===== src/rtl/beh_reset_rx.sv =====
// beh_reset_rx: synchronizes staged reset/start lanes and enforces reset -> gap -> start release order.
// Optional protocol checking is compiled in by defining CAST2VERILOG_RESET_CHECK_EN.
module beh_reset_rx #(
  parameter int RESETS      = 1,
  parameter int STARTS      = 0,
  parameter int SYNC_STAGES = 2,
  parameter int MIN_GAP     = 4,
  parameter int CNT_W       = 16,
  localparam int GW         = (STARTS > 0) ? STARTS : 1
) (
  input  logic                     clk,
  input  logic                     reset,
  input  logic [RESETS+STARTS-1:0] reset_n_in,
  output logic [RESETS-1:0]        reset_n_out,
  output logic [GW-1:0]            go,
  output logic                     resets_done,
  output logic                     started,
  output logic [CNT_W-1:0]         gap_count,
  output logic                     err,
  output logic [1:0]               err_code
);

  localparam int NL = RESETS + STARTS;
  localparam logic [CNT_W-1:0] GAP_MAX = {CNT_W{1'b1}};
  localparam logic [CNT_W-1:0] GAP_ONE = CNT_W'(1);

  typedef enum logic [1:0] {
    ST_RESET = 2'd0,
    ST_WAIT  = 2'd1,
    ST_RUN   = 2'd2,
    ST_ERR   = 2'd3
  } state_t;

  state_t           state_r;
  logic [CNT_W-1:0] gap_count_r;
  logic [NL-1:0]    sync_r [SYNC_STAGES];
  logic [NL-1:0]    lane_s;
  logic [RESETS-1:0] res_s;
  logic [GW-1:0]    start_s;
  logic             start_all_s;
  logic             res_all_s;
  logic             gap_met_s;
  logic             go_en_s;
  logic [1:0]       chk_code_s;

  // Per-lane synchronizer chain; reset loads the asserted (low) level
  always_ff @(posedge clk) begin
    if (reset) begin
      for (int k = 0; k < SYNC_STAGES; k++) begin
        sync_r[k] <= {NL{1'b0}};
      end
    end else begin
      sync_r[0] <= reset_n_in;
      for (int k = 1; k < SYNC_STAGES; k++) begin
        sync_r[k] <= sync_r[k-1];
      end
    end
  end

  assign lane_s    = sync_r[SYNC_STAGES-1];
  assign res_s     = lane_s[RESETS-1:0];
  assign res_all_s = &res_s;
  assign gap_met_s = (64'(gap_count_r) >= 64'(MIN_GAP));

  if (STARTS > 0) begin : g_start
    assign start_s     = lane_s[NL-1:RESETS];
    assign start_all_s = &start_s;
  end else begin : g_nostart
    assign start_s     = {GW{1'b0}};
    assign start_all_s = 1'b1;
  end

`ifdef CAST2VERILOG_RESET_CHECK_EN
  logic       start_any_s;
  logic       start_low_s;
  logic [1:0] err_code_r;

  assign start_any_s = |start_s;
  assign start_low_s = (STARTS > 0) && !start_all_s;

  // Protocol violation detect; each state can raise only its own cause
  always_comb begin
    chk_code_s = 2'd0;
    case (state_r)
      ST_RESET: begin
        if (start_any_s) chk_code_s = 2'd1;
        else             chk_code_s = 2'd0;
      end
      ST_WAIT: begin
        if (start_any_s && !gap_met_s) chk_code_s = 2'd2;
        else                           chk_code_s = 2'd0;
      end
      ST_RUN: begin
        if (start_low_s && res_all_s) chk_code_s = 2'd3;
        else                          chk_code_s = 2'd0;
      end
      default: chk_code_s = 2'd0;
    endcase
  end

  // First error cause; ERR is sticky so the latched code cannot be overwritten
  always_ff @(posedge clk) begin
    if (reset) begin
      err_code_r <= 2'd0;
    end else if ((state_r != ST_ERR) && (chk_code_s != 2'd0)) begin
      err_code_r <= chk_code_s;
    end else begin
      err_code_r <= err_code_r;
    end
  end

  assign err      = (state_r == ST_ERR);
  assign err_code = err_code_r;
`else
  assign chk_code_s = 2'd0;
  assign err        = 1'b0;
  assign err_code   = 2'd0;
`endif

  // Release sequencer; an error in the same cycle as a reset-lane drop wins
  always_ff @(posedge clk) begin
    if (reset) begin
      state_r     <= ST_RESET;
      gap_count_r <= {CNT_W{1'b0}};
    end else begin
      case (state_r)
        ST_RESET: begin
          if (chk_code_s != 2'd0) state_r <= ST_ERR;
          else if (res_all_s)     state_r <= ST_WAIT;
        end
        ST_WAIT: begin
          if (chk_code_s != 2'd0) begin
            state_r <= ST_ERR;
          end else if (!res_all_s) begin
            state_r     <= ST_RESET;
            gap_count_r <= {CNT_W{1'b0}};
          end else begin
            if (gap_count_r != GAP_MAX) gap_count_r <= gap_count_r + GAP_ONE;
            if (gap_met_s && start_all_s) state_r <= ST_RUN;
          end
        end
        ST_RUN: begin
          if (chk_code_s != 2'd0) begin
            state_r <= ST_ERR;
          end else if (!res_all_s) begin
            state_r     <= ST_RESET;
            gap_count_r <= {CNT_W{1'b0}};
          end
        end
        ST_ERR:  state_r <= ST_ERR;
        default: state_r <= ST_RESET;
      endcase
    end
  end

  // A start lane may be honoured alone once the gap is met, ahead of its siblings
  assign go_en_s     = (state_r == ST_RUN) || ((state_r == ST_WAIT) && gap_met_s);
  assign go          = go_en_s ? start_s : {GW{1'b0}};
  assign reset_n_out = (state_r == ST_ERR) ? {RESETS{1'b0}} : res_s;
  assign resets_done = (state_r == ST_WAIT) || (state_r == ST_RUN);
  assign started     = (state_r == ST_RUN);
  assign gap_count   = gap_count_r;

endmodule


===== config.mk =====
export PLATFORM = asap7
export DESIGN_NAME = beh_reset_rx
export DESIGN_NICKNAME = d
export VERILOG_FILES = /design/src/rtl/beh_reset_rx.sv
export SDC_FILE = /design/constraint.sdc
export NUM_CORES = 1
export LEC_CHECK = 0
export ABC_AREA = 1
export BUFFER_PORTS_ARGS = -buffer_cell BUFx2_ASAP7_75t_R
export CORE_AREA = 1.2 1.2 7.9 8.1
export CORNER = BC
export DETAILED_ROUTE_END_ITERATION = 6
export DIE_AREA = 0 0 9.1 9.3
export PLACE_DENSITY_LB_ADDON = 0.12
export SYNTH_ARGS = -nofsm -noshare
export SYNTH_HDL_FRONTEND = slang
export SYNTH_SLANG_ARGS = --single-unit

===== constraint.sdc =====
# times in ps, capacitances in fF
create_clock -name clk -period 200 [get_ports clk]
set_input_delay 20 -clock clk [delete_from_list [all_inputs] [get_ports clk]]
set_output_delay 20 -clock clk [all_outputs]
set_load 1 [all_outputs]

===== asap7_excerpts/config.mk =====
# Some lines of asap7/config.mk
# The design's config.mk overrides what is set with ?=.
export DONT_USE_CELLS          = *x1p*_ASAP7* *xp*_ASAP7*
export DONT_USE_CELLS          += SDF* ICG*
export IO_PLACER_H             ?= M4
export IO_PLACER_V             ?= M5
export MIN_ROUTING_LAYER       ?= M2
export MIN_CLK_ROUTING_LAYER   ?= M4
export MAX_ROUTING_LAYER       ?= M7

===== asap7_excerpts/tech.lef =====
# Some lines of asap7/lef/asap7_tech_1x_201209.lef
LAYER M1
  TYPE ROUTING ;
  DIRECTION VERTICAL ;
  PITCH 0.036 ;
  WIDTH 0.018 ;
END M1
LAYER M2
  TYPE ROUTING ;
  DIRECTION HORIZONTAL ;
  WIDTH 0.018 ;
  PITCH 0.045 0.036 ;
END M2
LAYER M3
  TYPE ROUTING ;
  DIRECTION VERTICAL ;
  PITCH 0.036 ;
  WIDTH 0.018 ;
END M3
LAYER M4
  TYPE ROUTING ;
  DIRECTION HORIZONTAL ;
  PITCH 0.048 ;
  WIDTH 0.024 ;
END M4
LAYER M5
  TYPE ROUTING ;
  DIRECTION VERTICAL ;
  PITCH 0.048 ;
  WIDTH 0.024 ;
END M5
LAYER M6
  TYPE ROUTING ;
  DIRECTION HORIZONTAL ;
  PITCH 0.064 ;
  WIDTH 0.032 ;
END M6
LAYER M7
  TYPE ROUTING ;
  DIRECTION VERTICAL ;
  PITCH 0.064 ;
  WIDTH 0.032 ;
  TYPE ROUTING ;
  DIRECTION VERTICAL ;
END M7
# Some lines of asap7/lef/asap7sc7p5t_28_R_1x_220121a.lef
SITE asap7sc7p5t
  CLASS CORE ;
  SIZE 0.054 BY 0.270 ;
END asap7sc7p5t

===== asap7_excerpts/setRC.tcl =====
# Some lines of asap7/setRC.tcl
# Resistance in kohm and capacitance in fF, per um of wire. Final timing uses extracted values instead.
set_layer_rc -layer M2 -resistance 4.62311E-02 -capacitance 1.84542E-01
set_layer_rc -layer M3 -resistance 3.63251E-02 -capacitance 1.53955E-01
set_layer_rc -layer M4 -resistance 2.03083E-02 -capacitance 1.89434E-01
set_layer_rc -layer M5 -resistance 1.93005E-02 -capacitance 1.71593E-01
set_layer_rc -layer M6 -resistance 1.18619E-02 -capacitance 1.76146E-01
set_layer_rc -layer M7 -resistance 1.25311E-02 -capacitance 1.47030E-01
set_wire_rc -signal -resistance 3.23151E-02 -capacitance 1.73323E-01
set_wire_rc -clock -resistance 5.13971E-02 -capacitance 1.44549E-01

===== asap7_excerpts/cells.lib =====
/* An excerpt, not the whole library; the values are those that the flow read. It holds, for a
   selection of cell families, the type with the most instances after synthesis (run 1). It also
   covers part of the worst setup path after layout (run 1). Delay tables are given for some arcs of
   that path. The other tables are samples, cut to their first index points. Units and nominal
   conditions, the same in each file, are given once. Everything else is left out. */
/* asap7/lib/NLDM/asap7sc7p5t_AO_RVT_FF_nldm_211120.lib.gz */
library (asap7sc7p5t_AO_RVT_FF_nldm_211120) {
  delay_model : table_lookup;
  capacitive_load_unit (1,ff);
  leakage_power_unit : "1pW";
  time_unit : "1ps";
  voltage_unit : "1V";
  nom_temperature : 0;
  nom_voltage : 0.77;
  operating_conditions (PVT_0P77V_0C) {
    process : 1;
    temperature : 0;
    voltage : 0.77;
  }
  lu_table_template (delay_template_7x7_x1) {
    variable_1 : input_net_transition;
    variable_2 : total_output_net_capacitance;
  }
  cell (AOI21x1_ASAP7_75t_R) {
    area : 0.11664;
    leakage_power () {
      value : 80.7926;
    }
    pin (Y) {
      direction : output;
      function : "(!A1 * !B) + (!A2 * !B)";
      timing () {
        related_pin : "A2";
        timing_sense : negative_unate;
        timing_type : combinational;
        cell_rise (delay_template_7x7_x1) {
          index_1 ("5, 10, 20, 40, 80, 160, 320");
          index_2 ("0.36, 0.72, 1.44, 2.88, 5.76, 11.52, 23.04");
          values ( \
            "6.61904, 7.57595, 9.43794, 13.1391, 20.4504, 35.0378, 64.2007", \
            "7.76555, 8.77546, 10.6628, 14.3608, 21.6687, 36.3202, 65.4578", \
            "9.39493, 10.5845, 12.7651, 16.7629, 24.143, 38.7732, 67.8957", \
            "11.7534, 13.1869, 15.8286, 20.4805, 28.7235, 43.594, 72.5818", \
            "15.2158, 17.0023, 20.3459, 26.1667, 36.0269, 52.7429, 82.5106", \
            "20.6427, 22.9044, 27.1395, 34.3163, 46.5634, 66.3428, 100.886", \
            "29.273, 32.1719, 37.6842, 47.0505, 62.379, 87.3435, 128.041" \
          );
        }
      }
    }
    pin (A1) {
      direction : input;
      capacitance : 1.23979;
      rise_capacitance : 1.22328;
      fall_capacitance : 1.23979;
    }
    pin (A2) {
      direction : input;
      capacitance : 1.08977;
      rise_capacitance : 1.08884;
      fall_capacitance : 1.08977;
    }
    pin (B) {
      direction : input;
      capacitance : 1.24162;
      rise_capacitance : 1.24162;
      fall_capacitance : 1.23913;
    }
  }
}
/* asap7/lib/NLDM/asap7sc7p5t_INVBUF_RVT_FF_nldm_220122.lib.gz */
library (asap7sc7p5t_INVBUF_RVT_FF_nldm_211120) {
  cell (INVx1_ASAP7_75t_R) {
    area : 0.04374;
    leakage_power () {
      value : 32.6162;
    }
    pin (Y) {
      direction : output;
      function : "!A";
    }
    pin (A) {
      direction : input;
      capacitance : 0.683716;
      rise_capacitance : 0.683678;
      fall_capacitance : 0.683716;
    }
  }
}
/* asap7/lib/NLDM/asap7sc7p5t_SIMPLE_RVT_FF_nldm_211120.lib.gz */
library (asap7sc7p5t_SIMPLE_RVT_FF_nldm_250407) {
  lu_table_template (delay_template_7x7) {
    variable_1 : input_net_transition;
    variable_2 : total_output_net_capacitance;
  }
  cell (NAND2x1_ASAP7_75t_R) {
    area : 0.08748;
    cell_leakage_power : 73.0228;
    leakage_power () {
      value : 73.0228;
    }
    pin (Y) {
      direction : output;
      function : "(!A) + (!B)";
    }
    pin (A) {
      direction : input;
      capacitance : 1.07898;
      rise_capacitance : 1.07898;
      fall_capacitance : 1.04531;
    }
    pin (B) {
      direction : input;
      capacitance : 1.08055;
      rise_capacitance : 1.07894;
      fall_capacitance : 1.08055;
    }
  }
  cell (NAND3x1_ASAP7_75t_R) {
    area : 0.16038;
    pin (Y) {
      direction : output;
      function : "(!A) + (!B) + (!C)";
      timing () {
        related_pin : "A";
        timing_sense : negative_unate;
        timing_type : combinational;
        cell_rise (delay_template_7x7) {
          index_1 ("5, 10, 20, 40, 80, 160, 320");
          index_2 ("0.72, 1.44, 2.88, 5.76, 11.52, 23.04, 46.08");
          values ( \
            "7.12961, 9.28674, 13.3664, 21.1675, 36.4305, 66.7343, 127.234", \
            "8.72899, 10.8343, 14.9172, 22.7867, 38.1283, 68.4893, 129.019", \
            "11.1919, 13.8669, 18.2093, 26.0992, 41.4956, 71.9561, 132.534", \
            "14.7761, 18.2424, 23.8799, 32.908, 48.3704, 78.898, 139.546", \
            "20.2389, 24.7138, 32.1917, 43.9108, 62.196, 92.8937, 153.411", \
            "28.9161, 34.7815, 44.5006, 59.8166, 83.8355, 120.64, 181.924", \
            "43.3181, 50.9037, 63.4919, 83.7438, 115.192, 163.625, 237.752" \
          );
        }
      }
    }
    pin (A) {
      direction : input;
      capacitance : 1.42068;
      rise_capacitance : 1.41627;
      fall_capacitance : 1.42068;
    }
    pin (B) {
      direction : input;
      capacitance : 1.38196;
      rise_capacitance : 1.38196;
      fall_capacitance : 1.33708;
    }
    pin (C) {
      direction : input;
      capacitance : 1.33341;
      rise_capacitance : 1.33341;
      fall_capacitance : 1.28371;
    }
  }
  cell (NOR2x2_ASAP7_75t_R) {
    area : 0.1458;
    pin (Y) {
      direction : output;
      function : "(!A * !B)";
      timing () {
        related_pin : "A";
        timing_sense : negative_unate;
        timing_type : combinational;
        cell_fall (delay_template_7x7) {
          index_1 ("5, 10, 20, 40, 80, 160, 320");
          index_2 ("1.44, 2.88, 5.76, 11.52, 23.04, 46.08, 92.16");
          values ( \
            "6.93264, 8.73211, 12.1946, 18.9811, 32.4361, 59.2911, 112.931", \
            "8.44666, 10.2645, 13.7471, 20.5541, 34.041, 60.8854, 114.546", \
            "10.7156, 13.02, 16.8879, 23.7455, 37.2477, 64.1424, 117.774", \
            "13.7775, 16.8085, 21.8272, 29.9906, 43.7167, 70.5953, 124.258", \
            "17.9366, 21.8517, 28.4557, 39.1611, 55.9979, 83.5882, 137.283", \
            "23.6692, 28.6913, 37.2894, 51.4539, 73.5418, 107.884, 163.325", \
            "31.7071, 38.2692, 49.5177, 67.7089, 96.9505, 142.348, 211.687" \
          );
        }
      }
    }
    pin (A) {
      direction : input;
      capacitance : 2.10831;
      rise_capacitance : 2.03878;
      fall_capacitance : 2.10831;
    }
    pin (B) {
      direction : input;
      capacitance : 2.22658;
      rise_capacitance : 2.22658;
      fall_capacitance : 2.22236;
    }
  }
}
/* asap7/lib/NLDM/asap7sc7p5t_SEQ_RVT_FF_nldm_220123.lib */
library (asap7sc7p5t_SEQ_RVT_FF_nldm_220123) {
  power_lut_template (passive_power_template_7x1) {
    variable_1 : input_transition_time;
  }
  cell (DFFHQNx1_ASAP7_75t_R) {
    area : 0.2916;
    leakage_power () {
      value : 150.698;
    }
    pin (QN) {
      direction : output;
      function : "IQN";
    }
    pin (CLK) {
      direction : input;
      capacitance : 0.52201;
      rise_capacitance : 0.517449;
      fall_capacitance : 0.52201;
      internal_power () {
        when : "(!D * !QN)";
        fall_power (passive_power_template_7x1) {
          index_1 ("5, 10, 20");
          values ( \
            "0.729938, 0.724046, 0.718802" \
          );
        }
      }
    }
    pin (D) {
      direction : input;
      capacitance : 0.62135;
      rise_capacitance : 0.62135;
      fall_capacitance : 0.619256;
    }
    ff (IQN,IQNN) {
      clocked_on : "CLK";
      next_state : "!D";
    }
  }
}

* After elaboration in Yosys (flattened, before gate mapping)
Memories as Yosys holds them, arrays and structs flattened.
Index checks and enable logic that the tools add are counted.
** Storage, ports and cells
- Flip-flop bits (word level) :: 18
- Memory bits (writable) :: 2
- Input bits :: 3
- Output and inout port bits :: 23
- Word-level logic and storage cells :: 35
- Memories kept :: 1
** Memory list
- sync_r :: depth 2, bits a word 1, read ports 2, clocked after Yosys merged registers in 0, write ports 2, RTL line 36 : logic [NL-1:0] sync_r [SYNC_STAGES];
** Cells by class
- $add $sub $neg :: 1
- $lt $le $gt $ge :: 1
- Eq/ne operators :: 8
- Mux-type cells :: 15
- Bitwise logic cells :: 2
- Reduce and logical (&&, ||, !) cells :: 5
** Operators with widths (number)
- $mux 16 :: 3
- $pmux 16 s2 :: 1
- $add 16x1->16 const B :: 1
- $ge 16x3->1 const B :: 1
- $ne 16x16->1 const B :: 1
- $mux 2 :: 4
- $pmux 2 s4 :: 1
- $mux 1 :: 6
- $ne 3x3->1 const B :: 2
- $reduce_and 3->1 :: 2
- $eq 2x2->1 const B :: 2
- $ne 2x2->1 const B :: 2
- $eq 2x1->1 const B :: 1
- $logic_not 2->1 :: 1
- $or 1x1->1 :: 2
- $reduce_bool 2->1 :: 1
- $logic_or 1x1->1 :: 1

* Longest topological paths before layout
Gate-level depths: netlist (run 1).
- Word-level depth :: 4
- Depth in mapped cells :: 8
- Depth with buffers taken out :: 8

* Worst setup path after synthesis (run 1)
OpenSTA, ideal clock, no wires.
- Path kind :: register to register
- From :: register gap_count_r[0] (netlist: gap_count[0])
- To :: register gap_count_r[2] (netlist: gap_count[2])
- Library setup time :: 11.6 ps
- Data arrival time :: 190.2 ps
- Required time :: 188.4 ps
- Path slack :: -1.8 ps
- Stages on the path, launching flop included :: 9
- Buffers on the path :: 1
- Clock period less this slack :: 201.8 ps
- Cell sequence :: DFFHQNx1 NOR2x2 NAND2x2 NOR2x2 NAND3x2 OAI21x1 BUFx6f NAND2x1 AOI21x1
** Between the ends
- Cells in the longest elaborated chain, start to end :: 4
- Elaborated cells between the ends (all ways) :: 7
- Those cells by class :: add/sub: 1; eq/ne: 2; mux: 3; reduce/logical: 1
** RTL lines
- from (decl) :: RTL line 35 : logic [CNT_W-1:0] gap_count_r;
- from (signal assigned) :: RTL line 124 : gap_count_r <= {CNT_W{1'b0}};
- from (signal assigned) :: RTL line 136 : gap_count_r <= {CNT_W{1'b0}};
- from (signal assigned) :: RTL line 138 : if (gap_count_r != GAP_MAX) gap_count_r <= gap_count_r + GAP_ONE;
- $add 16x1->16 :: RTL line 138
- $mux 16 :: RTL line 138
- $mux 16 :: RTL line 134 : end else if (!res_all_s) begin
- $pmux 16 s2 :: RTL line 126 : case (state_r)
Several ways; a longest one is shown, not always the timed one. The select of a mux whose other input is x is not followed.
A chain may end at the register's enable or synchronous reset.

* Final worst setup path (run 1)
- From :: register gap_count_r[0] (netlist: gap_count[0])
- To :: register gap_count_r[8] (netlist: gap_count[8])
Same word-level chain as after synthesis.

* Use of the excerpt's cells after synthesis (run 1)
** Cells by type
- NAND2x1 :: number 44, area 3.849 µm²
- INVx1 :: number 23, area 1.006 µm²
- AOI21x1 :: number 21, area 2.449 µm²
- DFFHQNx1 :: number 20, area 5.832 µm²
- NAND3x1 :: number 6, area 0.962 µm²
- NOR2x2 :: number 3, area 0.437 µm²
- other types (18) :: number 72, area 7.144 µm²
- total :: number 189, area 21.680 µm²

* Cell delays on the worst setup path of the routed design (run 1)
With extracted wires. A load is pins plus wire; the timer also models wire resistance, so a delay can differ from the table's value at that load.
** Launch
- Path kind :: register to register
- Launch clock arrival :: 34.2 ps
** Arc by arc
- DFFHQNx2 :: timing arc CLK to QN, transitions rise to rise, wire delay to the input 0.0 ps, input slew 25.9 ps, load capacitance 5.49 fF, cell delay 53.8 ps
- NOR2x2 :: timing arc A to Y, transitions rise to fall, wire delay to the input 0.6 ps, input slew 28.9 ps, load capacitance 2.87 fF, cell delay 14.6 ps
- NAND2x2 :: timing arc A to Y, transitions fall to rise, wire delay to the input 0.2 ps, input slew 16.0 ps, load capacitance 3.04 fF, cell delay 13.5 ps
- BUFx3 :: timing arc A to Y, transitions rise to rise, wire delay to the input 0.2 ps, input slew 16.4 ps, load capacitance 6.38 fF, cell delay 19.6 ps
- NOR3x1 :: timing arc A to Y, transitions rise to fall, wire delay to the input 1.0 ps, input slew 16.8 ps, load capacitance 4.07 fF, cell delay 18.2 ps
- NAND3x1 :: timing arc A to Y, transitions fall to rise, wire delay to the input 0.6 ps, input slew 30.0 ps, load capacitance 7.78 fF, cell delay 34.5 ps
- NAND3x1 :: timing arc A to Y, transitions rise to fall, wire delay to the input 1.1 ps, input slew 57.2 ps, load capacitance 1.21 fF, cell delay 12.0 ps
- AOI21x1 :: timing arc A2 to Y, transitions fall to rise, wire delay to the input 0.1 ps, input slew 18.2 ps, load capacitance 0.70 fF, cell delay 10.2 ps
** End of the path
- Data arrival time :: 214.5 ps
- Required time :: 226.4 ps
- Path slack :: 11.9 ps

==> metrics.md, run 1 <==
| Metric | Value |
|---|---|
| M2 Use GR | 0.142 |
| Clk sinks | 20 |
| GP Congestion | 0.489 |
| M3 Use GR | 0.138 |
| Die area | approximately 85 um^2 |
| Routed WL | ~420 um |
| Hold endpoint | sync_r[0][0] |
| H-tree lvl count | 1 |
| Commonest cells after routing, fill and taps aside | NAND2x1, BUFx2, INVx1 |
| Max Cap Viol | 0 |
| Synthesized area | 21.7 um^2 |
| Total number of vias | around 1600 |
| Root buffer cell | BUFx2 |
| Die width | between 9 and 10 um |
| I/O pin total | 26 |
| Most frequent CP cell | NAND3x1 |
| Layout cell share with drive strength beyond 1 | 0.300 |
| Vert. Die Dim | about 9.3 um |
| Initial Util | 0.484 |
| Initial DRC count | 10 |
| Hold path depth | 3 |
| Post-synth top area cell | DFFHQNx1 |
| Seq cells post-synth | 20 |
| Worst Path Arrival | 214 ps |
| Clk Latency, worst-skew pair | about 35 ps |
| Layout area overhead | 20.4% |
| Total CTS buffers | 3 |
| Vias in the first global route | ~1600 |
| Final Hold Vio Count | 0 |
| CP Cell Sequence | NOR2x2 -> NAND2x2 -> BUFx3 -> NOR3x1 -> NAND3x1 -> NAND3x1 -> AOI21x1 |
| Worst hold slack | a little over 6 ps |
| Sequential share of the synthesized area | 0.269 |
| Crit-path max cell delay | 54 ps |
| Synth area leaders | DFFHQNx1, NAND2x1, AOI21x1 |
| Pwr dens | roughly 9700 mW/mm^2 |
| # rows | 25 |
| Clock-pin slew on the worst setup and hold paths | 26 ps |
| Setup total negative slack | 0 ps |
| Total power | around 0.25 mW |
| Post-CTS Resized | 0 |
| Max Clk Rate | 5320 MHz |
| Mapped Cells | 189 |
| Fin nets | between 200 and 250 |
| R2R cell count | 7 |
| Core ar. | around 45 um^2 |
| Unrepaired setup endpoints after global routing | false |
| Grt M4 use | 0.0190 |
| Global Route Usage Sum | 0.0661 |
| Cell variety after synth | 24 |
| # DRC | 0 |
| Slew @ Worst Pin | between 60 and 70 ps |
| Final setup violating endpoints | 0 |
| GR peak layer | M2 |
| Vias per cell | about 5.6 |
| CTS tree | built |
| M3 WL post-DR | 214 um |
| HPWL after DPL | between 300 and 400 um |
| Slew Limit Fails | 0 |
| VDD IR-drop max | ~0.0022 V |
| Critical R2R Launch | gap_count[0] |
| Outcome | complete, no violations |
| LEAKAGE | 16.7 nW |
| Startpoint types | register |
| Post-route clock period utilization | 0.941 |
| Reg-to-reg slack, setup | between 10 and 15 ps |
| Worst hold-check path type | input pin to register |
| ANT cells | 0 |
| Drt wl/cell | between 1.5 and 2 um |
| Clk buf depth | 2 |
| First-pass iteration count of the detailed router | 5 |
| DR WL M4 | between 30 and 40 um |
| Grt ovf | 0 |
| Slew margin rel. | 0.790 |
| Share of the synthesized area in the top cell type | 0.269 |
| Crit path required time | 226 ps |
| Commonest non-fill, non-tap cell in the layout | NAND2x1 |
| Largest net degree at the start of global routing | 12 |
| Crit-path max FO | 5 |
| WS Path Type | register to register |
| Post-DRT Antenna Nets | 0 |
| R2r endpoint | gap_count[8] |
| First-pass GRT wire length | approximately 710 um |
| IO Port Bufs | 21 |
| HP Start | reset_n_in |
| Syn_area_per_cell | ~0.11 um^2 |
| Worst Setup End Kind | register |
| Tmin final | ~190 ps |
| Crit-path slowest cell | DFFHQNx2 |
| Clock skew | around 3.3 ps |
| M2 Wirelength | roughly 160 um |
| Ys Warns | 1 |
==> synth_stat cells, drive strengths merged <==
| master | number |
|---|---|
| AOI21 | 21 |
| NAND2 | 46 |
| AOI211 | 1 |
| XOR2 | 3 |
| NAND3 | 7 |
| XNOR2 | 1 |
| NOR2 | 21 |
| AND2 | 7 |
| AO21 | 7 |
| INV | 28 |
| OR3 | 1 |
| BUF | 8 |
| OAI21 | 8 |
| DFFHQN | 20 |
| OA21 | 2 |
| AND4 | 3 |
| NOR3 | 1 |
| TIELO | 1 |
| AND3 | 3 |
==> worst max-delay path by stage <==
| stage | from | endpoint | slack [ps] |
|---|---|---|---|
| after detailed placement | gap_count[0] | gap_count[12] | 11 |
| after global routing | gap_count[0] | gap_count[6] | 5 |
| after floorplan | gap_count[2] | gap_count[2] | 1 |
| final | gap_count[0] | gap_count[8] | 12 |
| after CTS | gap_count[4] | gap_count[1] | 9 |
| after global placement | gap_count[0] | gap_count[12] | 11 |
==> logic make-up after synthesis <==
| kind of cell | after synthesis | share of synthesized area |
|---|---|---|
| and+or+nand+nor | 89 | 0.408 |
| other | 1 | 0.00202 |
| xor gates and xnor gates | 4 | 0.0296 |
| AOI/OAI and AO/OA | 39 | 0.202 |
| buffers and inverters | 36 | 0.0901 |
| DFF | 20 | 0.269 |
==> where the power goes <==
part           switching (mW)  internal, mW  leakage [nW]  total (mW)
clock network          0.0498        0.0325         0.217      0.0823
logic                  0.0122       0.00600          13.1      0.0182
registers             0.00117         0.150          3.34       0.152
==> stage by stage <==
| step | instances | utilization | area [um^2] | worst slack, ps |
|---|---|---|---|---|
| after floorplan | 192 | - | 21.8 | 1.38 |
| after global placement | 270 | 0.568 | 25.5 | 11.2 |
| after detailed placement | 270 | 0.568 | 25.5 | 11.3 |
| after CTS | 276 | 0.579 | 26.0 | 9.25 |
| after global routing | 277 | 0.582 | 26.1 | 4.50 |
| final | 277 | 0.582 | 26.1 | 11.9 |
==> per-layer routing <==
metal	share of wire	vias to the layer above
M1	-	658
M2	0.38	820
M3	0.51	68
M4	0.086	16
M5	0.029	0
M6	0	0
M7	0	-
==> what timing repair did <==
item / CTS / global route
hold endpoints to repair: 2 / 0
endpoints found under the setup margin: 0 / 1
setup buffers: 0 / 1
hold buffers: 2 / 0
==> registers in the layout (all words and copies together) (netlist names) <==
| register | count |
|---|---|
| sync_r | 2 |
| state_r | 2 |
| gap_count | 16 |
==> worst max-delay path: cells and delay by family, from the launching register on <==
kind,cells,cell delay [ps]
AO/OA/AOI/OAI,1,10
flip-flops,1,54
AND/OR/NAND/NOR,5,93
buffers and inverters,1,20
==> cell type report <==
class | count | area [um^2]
Multi-Input combinational cell | 132 | 13.9
Inverter | 28 | 1.30
Fill cell | 285 | 18.7
Tie cell | 4 | 0.175
Sequential cell | 20 | 5.85
Tap cell | 50 | 1.46
Timing Repair Buffer | 39 | 3.13
Clock buffer | 4 | 0.335
Power figures use the tool's default switching activity.
==> run 2: changes to the inputs <==
--- a/config.mk
+++ b/config.mk
@@ -7,10 +7,12 @@
 export LEC_CHECK = 0
 export ABC_AREA = 1
 export BUFFER_PORTS_ARGS = -buffer_cell BUFx2_ASAP7_75t_R
-export CORE_AREA = 1.2 1.2 7.9 8.1
+export CELL_PAD_IN_SITES_DETAIL_PLACEMENT = 1
+export CELL_PAD_IN_SITES_GLOBAL_PLACEMENT = 2
+export CORE_AREA = 1.2 1.2 9.6 9.8
 export CORNER = BC
 export DETAILED_ROUTE_END_ITERATION = 6
-export DIE_AREA = 0 0 9.1 9.3
+export DIE_AREA = 0 0 10.8 11
 export PLACE_DENSITY_LB_ADDON = 0.12
 export SYNTH_ARGS = -nofsm -noshare
 export SYNTH_HDL_FRONTEND = slang
==> metrics.md, run 2 (synthesized netlist as in run 1, its figures left out) <==
| Metric | Value |
|---|---|
| Outcome | complete, no violations |
| Clk Latency, worst-skew pair | ~36 ps |
| Final setup violating endpoints | 0 |
| Sequential standard cell area | between 5 and 6 um^2 |
| Die area | roughly 120 um^2 |
| Crit-path slowest cell | DFFHQNx2 |
| Max Cap Viol | 0 |
| Tmin final | between 150 and 200 ps |
| LEAKAGE | 16.5 nW |
| VDD IR-drop max | 0.00193 V |
| Fin nets | 229 |
| Slew @ Worst Pin | a little under 70 ps |
| Fillers | between 400 and 500 |
| H-tree lvl count | 1 |
| Worst Setup End Kind | register |
| Global Route Usage Sum | 0.0495 |
| Grt ovf | 0 |
| Fin util | 0.379 |
| GP Congestion | 0.560 |
| Total CTS buffers | 3 |
| Clk buf depth | 2 |
| Final Hold Vio Count | 0 |
| Startpoint types | register |
| # rows | 31 |
| Vert. Die Dim | about 11 um |
| Initial Util | 0.311 |
| Slew margin rel. | 0.785 |
| Initial DRC count | about 40 |
| CTS tree | built |
| Worst Path Arrival | around 210 ps |
| Layout cell share with drive strength beyond 1 | 0.298 |
| Clock skew | between 3 and 4 ps |
| Total number of vias | around 1600 |
| First-pass iteration count of the detailed router | 2 |
| Layout area overhead | 21.7% |
| WS Path Type | register to register |
| Routed WL | between 400 and 500 um |
| # DRC | 0 |
| Area of the multi-input gates | between 10 and 15 um^2 |
| Post-DRT Antenna Nets | 0 |
| Crit-path max FO | 5 |
| Crit-path max cell delay | approximately 55 ps |
| Crit path required time | 226 ps |
| Setup total negative slack | 0 ps |
| Post-route clock period utilization | 0.938 |
| Clock-pin slew on the worst setup and hold paths | slightly above 30 ps |
| Clk sinks | 20 |
| Max FFs per register | 16 |
| Max Clk Rate | ~5300 MHz |
| Worst hold-check path type | input pin to register |
| CP Cell Sequence | NOR2x2 -> NAND2x2 -> BUFx3 -> NOR3x1 -> NAND3x2 -> NAND3x1 -> AOI21x1 |
| HPWL after DPL | around 380 um |
| Commonest non-fill, non-tap cell in the layout | NAND2x1 |
| Drt wl/cell | 1.63 um |
| Commonest cells after routing, fill and taps aside | NAND2x1, BUFx2, INVx1 |
| Unrepaired setup endpoints after global routing | false |
| Slew Limit Fails | 0 |
| Post-placement cell count | ~280 |
| Root buffer cell | BUFx2 |
| Die width | about 11 um |
| ANT cells | 0 |
| IO Port Bufs | 21 |
| Vias in the first global route | 1582 |
| Pwr dens | about 9400 mW/mm^2 |
| First-pass GRT wire length | 746 um |
| I/O pin total | 26 |
| Largest net degree at the start of global routing | 15 |
| Non-filler instance count after layout | about 290 |
| Core ar. | between 60 and 70 um^2 |
| Vias per cell | ~5.5 |
## run 2: worst paths after layout
path,slack [ps],to,start,cells past startpoint
setup / recovery,12,gap_count[8],gap_count[0],7
hold / removal,4,sync_r[0][0],reset_n_in,3
setup reg to reg,12,gap_count[8],gap_count[0],7
hold reg to reg,34,sync_r[0][1],sync_r[0][0],1
## run 2: layout make-up
cell class	instances	share of cell area
timing repair buffer	37	0.113
tie	4	0.00663
multi-input combinational	132	0.530
sequential	20	0.222
clock inverter	1	0.00276
inverter	28	0.0492
tap	62	0.0685
clock buffer	3	0.00829
## run 2: through the flow
step	hold slack, ps	setup slack [ps]	total power, mW	instance area (um^2)
after floorplan	22.2	1.38	0.174	21.8
after global placement	32.9	10.1	0.175	25.7
after detailed placement	33.4	10.9	0.175	25.7
after CTS	3.28	6.71	0.250	26.1
after global routing	2.37	5.70	0.256	26.4
final	3.95	12.4	0.248	26.4
## run 2: worst max-delay path: cells and delay by family, from the launching register on
| family | cells | cell delay [ps] |
|---|---|---|
| and+or+nand+nor | 5 | 89 |
| DFF | 1 | 55 |
| buffers and inverters | 1 | 20 |
| AOI/OAI and AO/OA | 1 | 10 |
## run 2: layer usage
metal  wire [um]  track usage  part of all wire  up-vias
M6             0            0                 0        0
M3           227        0.103              0.48       46
M4            23       0.0153             0.049       12
M1             -            -                 -      653
M7             0            0                 0        -
M5             9       0.0128             0.019        0
M2           208        0.108              0.44      871
## run 2: what timing repair did
item,4_1_cts,5_1_grt
hold buffers,1,0
setup buffers,0,1
endpoints found under the setup margin,0,3
resized for setup,0,1
hold endpoints to repair,1,0
## run 2: report_power, final
| group | switching (mW) | leakage (nW) | internal [mW] |
|---|---|---|---|
| Clock | 0.0550 | 0.179 | 0.0235 |
| Combinational | 0.0124 | 13.0 | 0.00570 |
| Sequential | 0.00117 | 3.34 | 0.151 |
==> run 3: changes to the inputs <==
==> constraint.sdc (replaced) <==
# times in ps, capacitances in fF
create_clock -name clk -period 160 [get_ports clk]
set_input_delay 16 -clock clk [delete_from_list [all_inputs] [get_ports clk]]
set_output_delay 16 -clock clk [all_outputs]
set_load 1 [all_outputs]
==> metrics.md, run 3 (synthesized netlist as in run 1, its figures left out) <==
| Metric | Value |
|---|---|
| Pint | 0.243 mW |
| Largest net degree at the start of global routing | 12 |
| # DRC | 0 |
| Failing checks | negative setup slack |
| VDD IR-drop max | roughly 0.0032 V |
| Crit-path max FO | 5 |
| Clk sinks | 20 |
| Die width | approximately 11 um |
| Total CTS buffers | 3 |
| Clock skew | between 3 and 4 ps |
| Pwr dens | between 10000 and 15000 mW/mm^2 |
| Commonest cells after routing, fill and taps aside | BUFx3, NAND2x1, BUFx2 |
| IO Port Bufs | 21 |
| First-pass iteration count of the detailed router | 2 |
| Critical R2R Launch | gap_count[0] |
| Net Sw Frac | 0.260 |
| Layout cell share with drive strength beyond 1 | 0.435 |
| Slew Limit Fails | 0 |
| Total number of vias | around 1700 |
| GP Congestion | between 0.5 and 0.6 |
| # rows | 31 |
| Final Worst Setup Slack | -16.1 ps |
| Post-route clock period utilization | 1.10 |
| HP Start | reset |
| Clk Latency, worst-skew pair | 36 ps |
| Sequential power share | 0.577 |
| Crit path required time | around 190 ps |
| Max FFs per register | 16 |
| Vert. Die Dim | approximately 11 um |
| I/O pin total | 26 |
| Clk buf depth | 2 |
| Max Cap Viol | 0 |
| Post-DRT Antenna Nets | 0 |
| Root buffer cell | BUFx2 |
| ANT cells | 0 |
| Grt ovf | 0 |
| LEAKAGE | approximately 23 nW |
| Worst setup path endpoint | gap_count[8] |
| Drt wl/cell | 1.65 um |
| Vias per cell | between 5 and 6 |
| Slew @ Worst Pin | 43.4 ps |
| Commonest non-fill, non-tap cell in the layout | BUFx3 |
| CTS tree | built |
| Setup total negative slack | -230 ps |
| Worst hold-check path type | input pin to register |
| Fin nets | around 270 |
| CP Launch Point | gap_count[0] |
| Outcome | complete, but fails checks |
| HPWL after DPL | between 400 and 500 um |
| R2r endpoint | gap_count[8] |
| Worst Setup End Kind | register |
| R2R cell count | 9 |
| Global Route Usage Sum | 0.0569 |
| Clock-pin slew on the worst setup and hold paths | ~29 ps |
| Max Clk Rate | about 5700 MHz |
| Initial Util | 0.311 |
| Layout area overhead | 41.4% |
| Die area | around 120 um^2 |
| Worst Path Arrival | 203 ps |
| First-pass GRT wire length | roughly 850 um |
| Clock power frac | 0.325 |
| Vias in the first global route | about 1800 |
| Final setup violating endpoints | 17 |
| Slew margin rel. | 0.864 |
| H-tree lvl count | 1 |
| Final Hold Vio Count | 0 |
| Unrepaired setup endpoints after global routing | true |
| Startpoint types | register |
| P_sw | ~0.085 mW |
| Logic pwr share | 0.098 |
| Design Area, Final | around 31 um^2 |
| WS Path Type | register to register |
| Routed WL | between 500 and 600 um |
| Reg-to-reg slack, setup | -16 ps |
| Area post-placement | about 28 um^2 |
| Tmin final | 176 ps |
| Core ar. | around 70 um^2 |
| Initial DRC count | 27 |
-- run 3: changes by cell type in the layout (fill, tap and decap cells not counted), sizes merged --
cell and change:
BUF +38, INV -1
-- run 3: timing repair --
action	4_1_cts	5_1_grt
pin swaps	15	6
gates cloned	0	1
setup buffers	8	1
setup endpoints to repair	18	18
hold endpoints to repair	4	1
gates resized for setup	11	5
hold buffers	2	1
-- run 3: stage by stage --
step,hold WS [ps],std cells,worst slack (ps),utilization,power (mW)
4_1_cts,0.978,321,-14.6,0.434,0.327
5_1_grt,3.60,324,-24.4,0.441,0.337
2_1_floorplan,18.2,192,-37.5,-,0.217
3_3_place_gp,29.8,307,-18.1,0.408,0.223
6_report,4.17,324,-16.1,0.441,0.328
3_5_place_dp,30.1,307,-20.1,0.408,0.223
-- run 3: critical path, stage by stage (launching register included) --
cell	delay, ps
DFFHQNx2	50
NOR2x2	13
NAND2x2	10
NOR2x2	12
BUFx6f	14
NAND3x2	7
OAI21x1	21
BUFx6f	20
NAND2x1	8
AOI21x1	9
-- run 3: per-layer routing --
layer  wire [um]  up-vias  GRT usage  part of all wire
M7             0        -          0                 0
M6             0        0          0                 0
M5             9        0     0.0111             0.017
M4            31       12     0.0192             0.058
M3           270       52      0.122              0.51
M2           222      946      0.121              0.42
M1             -      726          -                 -
-- run 3: worst min path at each step --
stage	end	depth (start not counted)	slack, ps
after CTS	sync_r[0][0]	3	1
after floorplan	sync_r[0][0]	1	18
after global routing	gap_count[12]	3	4
after global placement	sync_r[0][0]	2	30
final	gap_count[12]	3	4
after detailed placement	sync_r[0][0]	2	30
-- run 3: cell type report --
cell class | instances | area (um^2)
fill | 490 | 38.9
inverter | 28 | 1.31
timing repair buffer | 74 | 6.65
tap | 62 | 1.81
tie | 4 | 0.175
multi-input combinational | 132 | 14.5
clock buffer | 4 | 0.335
sequential | 20 | 5.86
-- run 3: power groups by stage --
stage | logic, mW | clock network (mW) | registers (mW)
final | 0.0323 | 0.106 | 0.189
after CTS | 0.0305 | 0.108 | 0.189
after global placement | 0.0257 | 0 | 0.197
after floorplan | 0.0207 | 0 | 0.196
after detailed placement | 0.0259 | 0 | 0.197
after global routing | 0.0338 | 0.114 | 0.189
